==> src/rtl/shift_seq_ctrl.sv <==
// shift_seq_ctrl: frame sequencer for the sync FSM and the shift datapath.
// Arms sync detection, waits for ACTIVE, then runs one N_BITS-cycle frame.
//
// Ports:
//   clk, rst (async, active-low)    - clock and reset
//   en                              - sequencer enable (level)
//   sync_state                      - sync FSM state, 1 = ACTIVE
//   sh_en, fsm_rst                  - shift enable / sync FSM clear
//   busy, bit_cnt                   - frame in progress / shift index
//   frame_done, frame_cnt           - end-of-frame pulse / frame counter
//   timeout_err, sync_err           - sync timeout / stuck-sync pulses
module shift_seq_ctrl #(
    parameter int N_BITS    = 64,
    parameter int CNT_W     = 7,
    parameter int GUARD_CYC = 4,
    parameter int TIMEOUT   = 1024,
    parameter int TO_W      = 11
) (
    input  logic             clk,
    input  logic             rst,
    input  logic             en,
    input  logic             sync_state,
    output logic             sh_en,
    output logic             fsm_rst,
    output logic             busy,
    output logic [CNT_W-1:0] bit_cnt,
    output logic             frame_done,
    output logic [15:0]      frame_cnt,
    output logic             timeout_err,
    output logic             sync_err
);

    localparam int GW = (GUARD_CYC > 1) ? $clog2(GUARD_CYC) : 1;

    localparam logic [CNT_W-1:0] BIT_LAST = CNT_W'(N_BITS - 1);
    localparam logic [GW-1:0]    GRD_LAST = GW'(GUARD_CYC - 1);
    localparam logic [TO_W-1:0]  TO_LAST  = TO_W'(TIMEOUT - 1);

    typedef enum logic [2:0] {
        S_DIS,
        S_ARM,
        S_WAIT,
        S_SHIFT,
        S_GUARD
    } state_t;

    state_t           state_q;
    logic             sh_en_q;
    logic             fsm_rst_q;
    logic             busy_q;
    logic [CNT_W-1:0] bit_cnt_q;
    logic             frame_done_q;
    logic [15:0]      frame_cnt_q;
    logic             timeout_err_q;
    logic             sync_err_q;
    logic [TO_W-1:0]  to_cnt_q;
    logic [GW-1:0]    g_cnt_q;

    always_ff @(posedge clk or negedge rst) begin
        if (!rst) begin
            state_q       <= S_DIS;
            sh_en_q       <= 1'b0;
            fsm_rst_q     <= 1'b1;
            busy_q        <= 1'b0;
            bit_cnt_q     <= '0;
            frame_done_q  <= 1'b0;
            frame_cnt_q   <= '0;
            timeout_err_q <= 1'b0;
            sync_err_q    <= 1'b0;
            to_cnt_q      <= '0;
            g_cnt_q       <= '0;
        end else begin
            frame_done_q  <= 1'b0;
            timeout_err_q <= 1'b0;
            sync_err_q    <= 1'b0;
            // Disable overrides everything, including a frame ending now.
            if (!en) begin
                state_q   <= S_DIS;
                sh_en_q   <= 1'b0;
                fsm_rst_q <= 1'b1;
                busy_q    <= 1'b0;
                bit_cnt_q <= '0;
                to_cnt_q  <= '0;
                g_cnt_q   <= '0;
            end else begin
                unique case (state_q)
                    S_DIS: begin
                        state_q   <= S_ARM;
                        fsm_rst_q <= 1'b1;
                    end
                    S_ARM: begin
                        state_q   <= S_WAIT;
                        fsm_rst_q <= 1'b0;
                        to_cnt_q  <= '0;
                    end
                    S_WAIT: begin
                        // Sync is checked first so it beats a same-cycle timeout.
                        if (sync_state) begin
                            state_q   <= S_SHIFT;
                            sh_en_q   <= 1'b1;
                            busy_q    <= 1'b1;
                            bit_cnt_q <= '0;
                            to_cnt_q  <= '0;
                        end else if (TIMEOUT != 0 && to_cnt_q == TO_LAST) begin
                            state_q       <= S_ARM;
                            fsm_rst_q     <= 1'b1;
                            timeout_err_q <= 1'b1;
                            to_cnt_q      <= '0;
                        end else begin
                            to_cnt_q <= to_cnt_q + 1'b1;
                        end
                    end
                    S_SHIFT: begin
                        if (bit_cnt_q == BIT_LAST) begin
                            state_q      <= S_GUARD;
                            sh_en_q      <= 1'b0;
                            bit_cnt_q    <= '0;
                            g_cnt_q      <= '0;
                            frame_done_q <= 1'b1;
                            frame_cnt_q  <= frame_cnt_q + 16'd1;
                        end else begin
                            bit_cnt_q <= bit_cnt_q + 1'b1;
                        end
                    end
                    S_GUARD: begin
                        if (g_cnt_q == GRD_LAST) begin
                            busy_q  <= 1'b0;
                            g_cnt_q <= '0;
                            // Sync still ACTIVE here means the sync FSM is stuck.
                            if (sync_state) begin
                                state_q    <= S_ARM;
                                fsm_rst_q  <= 1'b1;
                                sync_err_q <= 1'b1;
                            end else begin
                                state_q <= S_WAIT;
                            end
                        end else begin
                            g_cnt_q <= g_cnt_q + 1'b1;
                        end
                    end
                    default: begin
                        state_q   <= S_DIS;
                        sh_en_q   <= 1'b0;
                        fsm_rst_q <= 1'b1;
                        busy_q    <= 1'b0;
                        bit_cnt_q <= '0;
                    end
                endcase
            end
        end
    end

    assign sh_en       = sh_en_q;
    assign fsm_rst     = fsm_rst_q;
    assign busy        = busy_q;
    assign bit_cnt     = bit_cnt_q;
    assign frame_done  = frame_done_q;
    assign frame_cnt   = frame_cnt_q;
    assign timeout_err = timeout_err_q;
    assign sync_err    = sync_err_q;

endmodule
==> config.mk <==
export PLATFORM = asap7
export DESIGN_NAME = shift_seq_ctrl
export DESIGN_NICKNAME = d
export VERILOG_FILES = /design/src/rtl/shift_seq_ctrl.sv
export SDC_FILE = /design/constraint.sdc
export NUM_CORES = 1
export LEC_CHECK = 0
export ABC_AREA = 1
export BUFFER_PORTS_ARGS = -buffer_cell BUFx4_ASAP7_75t_R
export CORE_MARGIN = 1
export CORE_UTILIZATION = 45
export CORNER = BC
export CTS_CLUSTER_SIZE = 40
export DETAILED_ROUTE_END_ITERATION = 10
export PLACE_DENSITY = 0.75
export SLEW_MARGIN = 0
export SYNTH_ARGS = -nofsm -noshare
export SYNTH_HDL_FRONTEND = slang
export SYNTH_SLANG_ARGS = --single-unit
==> constraint.sdc <==
# times in ps, capacitances in fF
create_clock -name clk -period 230 [get_ports clk]
set_input_delay 46 -clock clk [delete_from_list [all_inputs] [get_ports clk]]
set_output_delay 46 -clock clk [all_outputs]
set_load 3 [all_outputs]
==> results.json, run 1 <==
{
  "drtPass1Iterations": 3,
  "rr_startpoint": "bit_cnt[2]",
  "wl_m4_um": 50,
  "dpl.hpwl_um": 496,
  "drv_cap": 0,
  "end_kind": "register",
  "final_max_slew_viol_count": 0,
  "ys_seq_elements": 45,
  "p_int_uw": 320,
  "crit_end": "frame_cnt[9]",
  "cts-root-buf": "BUFx2",
  "postCtsHoldBufs": 0,
  "clock_latency_ps": 40,
  "grt_start_max_net_pins": 46,
  "die_area_um2": 132,
  "ys_types": 30,
  "max_slew_margin_pct": 73.0,
  "synthArstFlopShare_pct": 100,
  "die_w_um": 11.5,
  "grt_pass1_wl_um": 1080,
  "io_pins": 33,
  "syn-cell-area_um2": 40.4,
  "fin_tns_setup_ps": 0,
  "critPathLaunchType": "register",
  "fin_area_um2": 48.2,
  "clkPwrFrac_pct": 24.4,
  "drc": 0,
  "synth_comb_area_leader": "simple AND/OR/NAND/NOR gates",
  "placed_cell_area_um2": 47.6,
  "final_hold_viol_count": 0,
  "status": "completed",
  "place_ws_ps": 17.8,
  "synthSimpleGateAreaFrac_pct": 29.2,
  "drive_gt1_share_pct": 25.3,
  "synth_top_area_share_pct": 42.2,
  "r2r_cells": 6,
  "p_leak_nw": 25.0,
  "cts_sinks": 45,
  "fmax_mhz": 4710,
  "rows": 34,
  "fill_cells": 462,
  "gp_congestion": 0.506,
  "worst-slew-pin-transition_ps": 86.4,
  "area_delta_synth_final_pct": 19.3,
  "vias": 2521,
  "rsz0062_at_grt": "no",
  "overflow": 0,
  "coreArea_um2": 86.3,
  "final_common_cell": "INVx1",
  "synth_compound_area_share_pct": 14.4,
  "comb_power_share_pct": 34.7,
  "die_h_um": 11.5,
  "worstPathArrival_ps": 240,
  "swShare_pct": 42.5,
  "synthXorXnorAreaFrac_pct": 7.18,
  "track_usage_pct": 6.11,
  "port_buffers": 32,
  "clk_pin_slew_worst_paths_ps": 28,
  "power_frac_seq_pct": 41.0,
  "path_class": "register to register",
  "irDropWorstVdd_uv": 3340,
  "synth_area_leaders": "DFFASRHQNx1 42%, NOR2x1 8.4%, NAND2x1 8.2%, XOR2x2 5.6%, INVx1 5.0%",
  "startpoint": "bit_cnt[2]",
  "crit_slowest_cell": "DFFASRHQNx1",
  "seqCellArea_um2": 17.1,
  "num_antenna_cells": 0,
  "wl_m2_um": 262,
  "synth_top_cell_by_area": "DFFASRHQNx1",
  "switchingPower_uw": 237,
  "crit_required_ps": 258,
  "reg2reg_to": "frame_cnt[9]",
  "drtIter0Drc": 24,
  "cts-resized-gates": 0,
  "numCtsBuffers": 5,
  "fin_nets": 375,
  "multi_input_comb_area_um2": 20.5,
  "avgRoutedWirePerCell_um": 1.42,
  "synth_cells": 286,
  "synth_fa_ha_area_share_pct": 0,
  "worst_path_largest_cell_delay_ps": 57,
  "crit_chain": "NOR2x1 -> NAND2x2 -> NOR2x2 -> NAND2x2 -> NOR2x2 -> XOR2x2",
  "routed_wl_um": 626,
  "finalClockSkew_ps": 4.10,
  "antenna_left": 0,
  "initial_core_util_pct": 46.8,
  "cts_tree": "done",
  "avgSynthCellArea_um2": 0.141,
  "clk_path_buf_depth": 2,
  "power_density_nw_per_um2": 11600,
  "hp-class": "input port to async pin",
  "cp_max_fo": 11,
  "grt_pass1_vias": 2350,
  "cts_max_level": 2,
  "layout_setup_ws_ps": 17.5,
  "via_per_inst": 5.73,
  "period_share_pct": 92.4,
  "yosysWarningCount": 1,
  "setup_viol": 0,
  "route.m3.wl_um": 296,
  "min_period_ps": 212,
  "cts_setup_buffers": 0,
  "synth_flop_cell": "DFFASRHQNx1",
  "ys_seq_area_share_pct": 42.2,
  "layout_common_cells": "46 x INVx1, 45 x DFFASRHQNx1, 45 x TIEHIx1, 39 x NOR2x1, 38 x NAND2x1",
  "rrSetupSlack_ps": 18
}
## state kept, by name, summed over array words and instances, names as in the netlist, 2 cells and up
signal	flops
to_cnt_q	11
g_cnt_q	2
frame_cnt	16
bit_cnt	7
state_q	3
## worst max-delay path: cells and delay by family (launching register included)
family,cells,cell delay (ps)
simple gates,5,110
flops,1,57
xor+xnor,1,28
## cell type report
| type | instances | share of cell area [%] |
|---|---|---|
| clock buffer | 8 | 1.21 |
| inverter | 52 | 4.93 |
| multi-input combinational | 185 | 42.6 |
| sequential | 45 | 35.4 |
| tap | 68 | 4.11 |
| tie | 45 | 4.08 |
| timing repair buffer | 37 | 7.69 |
## metrics by stage
| step | hold slack (ps) | total power, mW | cells | util (%) |
|---|---|---|---|---|
| final | 15.0 | 0.557 | 440 | 55.9 |
| after global routing | 13.3 | 0.577 | 440 | 55.9 |
| after CTS | 16.8 | 0.560 | 440 | 55.9 |
| after detailed placement | 39.8 | 0.428 | 432 | 55.2 |
| after global placement | 39.7 | 0.428 | 432 | 55.2 |
| after floorplan | 20.2 | 0.391 | 330 | - |
## synthesized netlist by cell type (5+ instances only)
cell type	count
NAND2x2	9
DFFASRHQNx1	45
XOR2x2	14
OAI22x1	9
INVx2	5
INVx1	46
AOI21x1	17
OAI21x1	8
NOR3x1	5
AND3x1	9
AO21x1	10
NOR2x2	6
NOR2x1	39
NAND2x1	38
AND2x2	5
## layer usage
| metal | GRT usage (%) | part of all wire, % |
|---|---|---|
| M6 | 0 | 0 |
| M2 | 14.7 | 42 |
| M7 | 0 | 0 |
| M4 | 2.31 | 8.0 |
| M5 | 1.83 | 2.6 |
| M3 | 11.2 | 47 |
## kinds of logic after synthesis
logic type	after synthesis
AOI/OAI and AO/OA	50
xor gates and xnor gates	18
other	1
buffers and inverters	55
DFF	45
and+or+nand+nor	117
## power by group through the flow
stage | Combinational (mW) | Clock [mW] | Sequential, mW
2_1_floorplan | 0.157 | 0 | 0.234
3_3_place_gp | 0.193 | 0 | 0.235
3_5_place_dp | 0.193 | 0 | 0.235
4_1_cts | 0.194 | 0.138 | 0.228
5_1_grt | 0.202 | 0.146 | 0.229
6_report | 0.193 | 0.136 | 0.228
## how the worst min path moves through the flow
| stage | from | end | slack, ps | depth (start not counted) |
|---|---|---|---|---|
| finish | rst | frame_cnt[3] | 15 | 1 |
| global route | rst | frame_cnt[3] | 13 | 1 |
| CTS | rst | frame_cnt[14] | 17 | 1 |
| detailed placement | fsm_rst | fsm_rst | 40 | 1 |
| global placement | fsm_rst | fsm_rst | 40 | 1 |
| floorplan | rst | fsm_rst | 20 | 0 |
(Power assumes the default switching activity.)
==> run 2, diff against run 1 <==
- CELL_PAD_IN_SITES_DETAIL_PLACEMENT: unset -> 1
- CELL_PAD_IN_SITES_GLOBAL_PLACEMENT: unset -> 2
- CORE_UTILIZATION: 45 -> 40
- PLACE_DENSITY: 0.75 -> 0.91
==> results.json, run 2 (synthesis gave the netlist of run 1 again) <==
{
  "path_class": "register to register",
  "critPathBufInv": 0,
  "max_slew_margin_pct": 73.2,
  "fin_area_um2": 48.3,
  "grt_start_max_net_pins": 46,
  "grt_pass1_wl_um": 1180,
  "finalClockSkew_ps": 5.20,
  "layout_common_cells": "46 x INVx1, 45 x DFFASRHQNx1, 45 x TIEHIx1, 39 x NOR2x1, 38 x NAND2x1",
  "area_delta_synth_final_pct": 19.7,
  "end_kind": "register",
  "min_period_ps": 215,
  "switchingPower_uw": 255,
  "swShare_pct": 44.9,
  "via_per_inst": 5.71,
  "clk_pin_slew_worst_paths_ps": 32,
  "die_area_um2": 145,
  "worst-slew-pin-transition_ps": 85.8,
  "grtUsagem3_pct": 12.2,
  "fmax_mhz": 4660,
  "drtIter0Drc": 29,
  "placed_cell_area_um2": 47.7,
  "overflow": 0,
  "comb_power_share_pct": 34.2,
  "initial_core_util_pct": 41.6,
  "worst_path_largest_cell_delay_ps": 58,
  "cts_max_level": 2,
  "die_h_um": 12.1,
  "cts-resized-gates": 0,
  "numCtsBuffers": 5,
  "timing.hold.ws_ps": 12.3,
  "rsz0062_at_grt": "no",
  "p_total_uw": 569,
  "rows": 36,
  "drive_gt1_share_pct": 25.3,
  "clk_path_buf_depth": 2,
  "grt_use_m2_pct": 14.5,
  "setup_viol": 0,
  "clock_latency_ps": 43,
  "fin_nets": 375,
  "routed_wl_um": 698,
  "hp-class": "input port to async pin",
  "p_int_uw": 314,
  "final_common_cell": "INVx1",
  "num_antenna_cells": 0,
  "final_util_pct": 49.8,
  "port_buffers": 32,
  "antenna_left": 0,
  "irDropWorstVdd_uv": 3740,
  "dpl.hpwl_um": 557,
  "cp_max_fo": 12,
  "crit_required_ps": 259,
  "drv_cap": 0,
  "cts_setup_buffers": 0,
  "final_hold_viol_count": 0,
  "die_w_um": 12.1,
  "crit_slowest_cell": "DFFASRHQNx1",
  "avgRoutedWirePerCell_um": 1.57,
  "cts_sinks": 45,
  "worstPathArrival_ps": 244,
  "critPathTopFamily": "simple AND/OR/NAND/NOR gates",
  "gr-usage-m4_pct": 1.68,
  "fin_tns_setup_ps": 0,
  "cts_tree": "done",
  "critPathLaunchType": "register",
  "grt_pass1_vias": 2544,
  "largest_register_ffs": 16,
  "vias": 2537,
  "track_usage_pct": 6.15,
  "final_max_slew_viol_count": 0,
  "io_pins": 33,
  "drc": 0,
  "gp_congestion": 0.511,
  "crit_chain": "NOR2x1 -> NAND2x2 -> NOR2x2 -> NAND2x2 -> NOR2x2 -> XOR2x2",
  "p_leak_nw": 25.1,
  "busiest_layer": "M2",
  "power_frac_seq_pct": 40.2,
  "cts-root-buf": "BUFx2",
  "period_share_pct": 93.3,
  "drtPass1Iterations": 2,
  "power_density_nw_per_um2": 11800,
  "postCtsHoldBufs": 0,
  "coreArea_um2": 97.1,
  "clkPwrFrac_pct": 25.5,
  "status": "completed"
}
-- run 2: worst paths after layout --
| check | from | end | slack [ps] | cells past startpoint |
|---|---|---|---|---|
| setup / recovery | bit_cnt[2] | frame_cnt[9] | 15 | 6 |
| hold / removal | rst | sync_err | 12 | 1 |
| setup reg to reg | bit_cnt[2] | frame_cnt[9] | 15 | 6 |
| hold reg to reg | busy | busy | 39 | 1 |
| max in group asynchronous | rst | fsm_rst | 178 | 1 |
| min in group clk | sync_state | sync_err | 22 | 2 |
-- run 2: area by class of cell --
class,count,area (um^2)
tap,72,2.10
inverter,52,2.38
fill,683,48.8
sequential,45,17.1
clock buffer,5,0.365
tie,45,1.97
multi-input combinational,185,20.5
timing repair buffer,37,3.70
clock inverter,3,0.262
-- run 2: stage by stage --
step	cells	setup WS, ps
2_1_floorplan	330	44.0
3_5_place_dp	436	13.9
5_1_grt	444	5.18
4_1_cts	444	15.0
3_3_place_gp	436	17.0
6_report	444	15.4
-- run 2: layer usage --
| metal | wire (um) | share of wire (%) | up-vias |
|---|---|---|---|
| M1 | - | - | 1006 |
| M4 | 39 | 5.6 | 22 |
| M6 | 0 | 0 | 0 |
| M5 | 18 | 2.6 | 0 |
| M7 | 0 | 0 | - |
| M3 | 348 | 50 | 81 |
| M2 | 291 | 42 | 1428 |
-- run 2: power groups by stage --
stage               logic [mW]  clock network [mW]  registers (mW)
finish                   0.195               0.145           0.229
global route             0.206               0.156           0.230
CTS                      0.197               0.149           0.229
detailed placement       0.196                   0           0.236
global placement         0.195                   0           0.235
floorplan                0.157                   0           0.234
==> run 3, diff against run 2 <==
- ABC_AREA: 1 -> 0
- PLACE_DENSITY: 0.91 -> 0.92
- clock period: 230 -> 200 ps (I/O delays scaled with it)
==> results.json, run 3 <==
{
  "grt_start_max_net_pins": 46,
  "synth_comb_area_leader": "simple AND/OR/NAND/NOR gates",
  "rows": 34,
  "numCtsBuffers": 5,
  "layout_setup_ws_ps": -8.34,
  "track_usage_pct": 7.00,
  "die_h_um": 11.4,
  "end_kind": "register",
  "initial_core_util_pct": 41.1,
  "wl_m4_um": 63,
  "area_delta_synth_final_pct": 33.5,
  "violations": "negative setup slack",
  "synthArstFlopShare_pct": 100,
  "crit_chain": "OR4x1 -> OR5x1 -> OR5x1 -> OR4x1 -> XNOR2x1",
  "die_w_um": 11.4,
  "drc": 0,
  "port_buffers": 32,
  "cts_tree": "done",
  "via_per_inst": 6.18,
  "avgSynthCellArea_um2": 0.146,
  "avgRoutedWirePerCell_um": 1.64,
  "highest_layer": "M5",
  "path_class": "register to register",
  "status": "finished with violations",
  "drtIter0Drc": 50,
  "cts-root-buf": "BUFx2",
  "worst-slew-pin-transition_ps": 88.9,
  "coreArea_um2": 85.3,
  "p_leak_nw": 26.2,
  "fmax_mhz": 4800,
  "num_antenna_cells": 0,
  "max_slew_margin_pct": 72.2,
  "synth_fa_ha_area_share_pct": 0,
  "synth_area_leaders": "DFFASRHQNx1 49%, INVx1 4.9%, XNOR2x2 4.6%, AO21x1 4.0%, OR3x1 4.0%",
  "crit_slowest_cell": "DFFASRHQNx1",
  "syn-cell-area_um2": 35.1,
  "dpl.hpwl_um": 528,
  "grt_pass1_vias": 2556,
  "ys_seq_elements": 45,
  "overflow": 0,
  "ys_types": 27,
  "crit_required_ps": 227,
  "ys_seq_area_share_pct": 48.7,
  "worstPathArrival_ps": 235,
  "synth_top_area_share_pct": 48.7,
  "clk_pin_slew_worst_paths_ps": 29,
  "largest_register_ffs": 16,
  "die_area_um2": 129,
  "io_pins": 33,
  "layout_common_cells": "49 x BUFx3, 45 x DFFASRHQNx1, 45 x TIEHIx1, 38 x INVx1, 32 x BUFx4",
  "cts_max_level": 2,
  "postCtsHoldBufs": 0,
  "fill_cells": 618,
  "drtPass1Iterations": 3,
  "synth_flop_cell": "DFFASRHQNx1",
  "clk_path_buf_depth": 2,
  "antenna_left": 0,
  "final_max_slew_viol_count": 0,
  "synthSimpleGateAreaFrac_pct": 21.0,
  "worst_path_largest_cell_delay_ps": 48,
  "p_total_uw": 818,
  "drive_gt1_share_pct": 37.3,
  "clock_latency_ps": 42,
  "cts_sinks": 45,
  "setup_viol": 5,
  "rsz0062_at_grt": "yes",
  "wl_m2_um": 284,
  "vias": 2676,
  "synth_commonest_cells": "45 x DFFASRHQNx1, 39 x INVx1, 16 x AO21x1, 16 x OR3x1",
  "final_common_cell": "BUFx3",
  "power_density_nw_per_um2": 17500,
  "irDropWorstVdd_uv": 4710,
  "route.m3.wl_um": 339,
  "min_period_ps": 208,
  "gp_congestion": 0.520,
  "synth_top_cell_by_area": "DFFASRHQNx1",
  "yosysMostFrequentCell": "DFFASRHQNx1",
  "fin_area_um2": 46.8,
  "finalClockSkew_ps": 5.41,
  "synth_cells": 240,
  "yosysWarningCount": 1,
  "synthXorXnorAreaFrac_pct": 8.44,
  "cp_max_fo": 4,
  "grt_pass1_wl_um": 1160,
  "placed_cell_area_um2": 44.9,
  "hp-class": "input port to async pin",
  "drv_cap": 0,
  "synth_compound_area_share_pct": 14.8,
  "critPathLaunchType": "register",
  "fin_nets": 368,
  "routed_wl_um": 708,
  "period_share_pct": 104,
  "final_hold_viol_count": 0
}
==> run 3: what timing repair did <==
action                                  CTS  global route
hold endpoints to repair                  0             0
resized for setup                         0             3
setup buffers                             5             8
endpoints found under the setup margin    6            18
pin swaps                                 7             9
==> run 3: worst max-delay path, delay by kind of cell, from the launching register on <==
family,cells,cell delay (ps)
simple gates,4,136
flops,1,48
xor+xnor,1,10
==> run 3: layout make-up <==
class                   instances  area, um^2  area share (%)
clock buffers                   7       0.612            1.31
clock inverters                 1      0.0729           0.156
inverters                      39        1.72            3.68
multi-input cells             145        15.5            33.2
flip-flops and latches         45        17.1            36.4
well taps                      68        1.98            4.24
tie cells                      45        1.97            4.21
repair buffers                 83        7.84            16.8
==> run 3: kinds of logic (layout without fill, tap and decap cells) <==
group	after synthesis	count (layout)
simple gates	79	79
flops	45	45
other cells	1	45
compound gates	48	48
xor+xnor	18	18
buf+inv	49	130
==> run 3: where the power goes <==
group | switching, mW | total (mW) | internal (mW) | leakage [nW]
clock | 0.109 | 0.175 | 0.0657 | 0.462
combinational | 0.184 | 0.361 | 0.178 | 20.9
sequential | 0.0187 | 0.282 | 0.264 | 4.87
==> run 3: final timing paths <==
path	start	endpoint	slack, ps	depth (start not counted)
worst min-delay path	rst	to_cnt_q[4]	7	1
worst max register to register	frame_cnt[3]	frame_cnt[15]	-8	5
max in group asynchronous	rst	fsm_rst	148	1
worst min register to register	fsm_rst	fsm_rst	40	1
worst max-delay path	frame_cnt[3]	frame_cnt[15]	-8	5
min in group clk	sync_state	sync_err	21	2
==> run 3: routing by layer <==
| metal | vias to the layer above | global-route usage [%] |
|---|---|---|
| M1 | 1012 | - |
| M2 | 1504 | 16.3 |
| M3 | 135 | 13.9 |
| M4 | 25 | 2.33 |
| M5 | 0 | 1.72 |
| M6 | 0 | 0 |
| M7 | - | 0 |
==> run 3: metrics by stage <==
stage / hold WS [ps] / cells / utilization (%) / TNS, ps / setup WS [ps]
3_3_place_gp: 39.6 / 412 / 52.6 / -8.99 / -6.19
5_1_grt: 6.57 / 433 / 54.9 / -56.8 / -14.3
6_report: 6.53 / 433 / 54.9 / -25.2 / -8.34
2_1_floorplan: 14.2 / 284 / - / -152 / -20.6
3_5_place_dp: 40.1 / 412 / 52.6 / -17.6 / -8.49
4_1_cts: 9.24 / 425 / 54.0 / -32.6 / -9.80
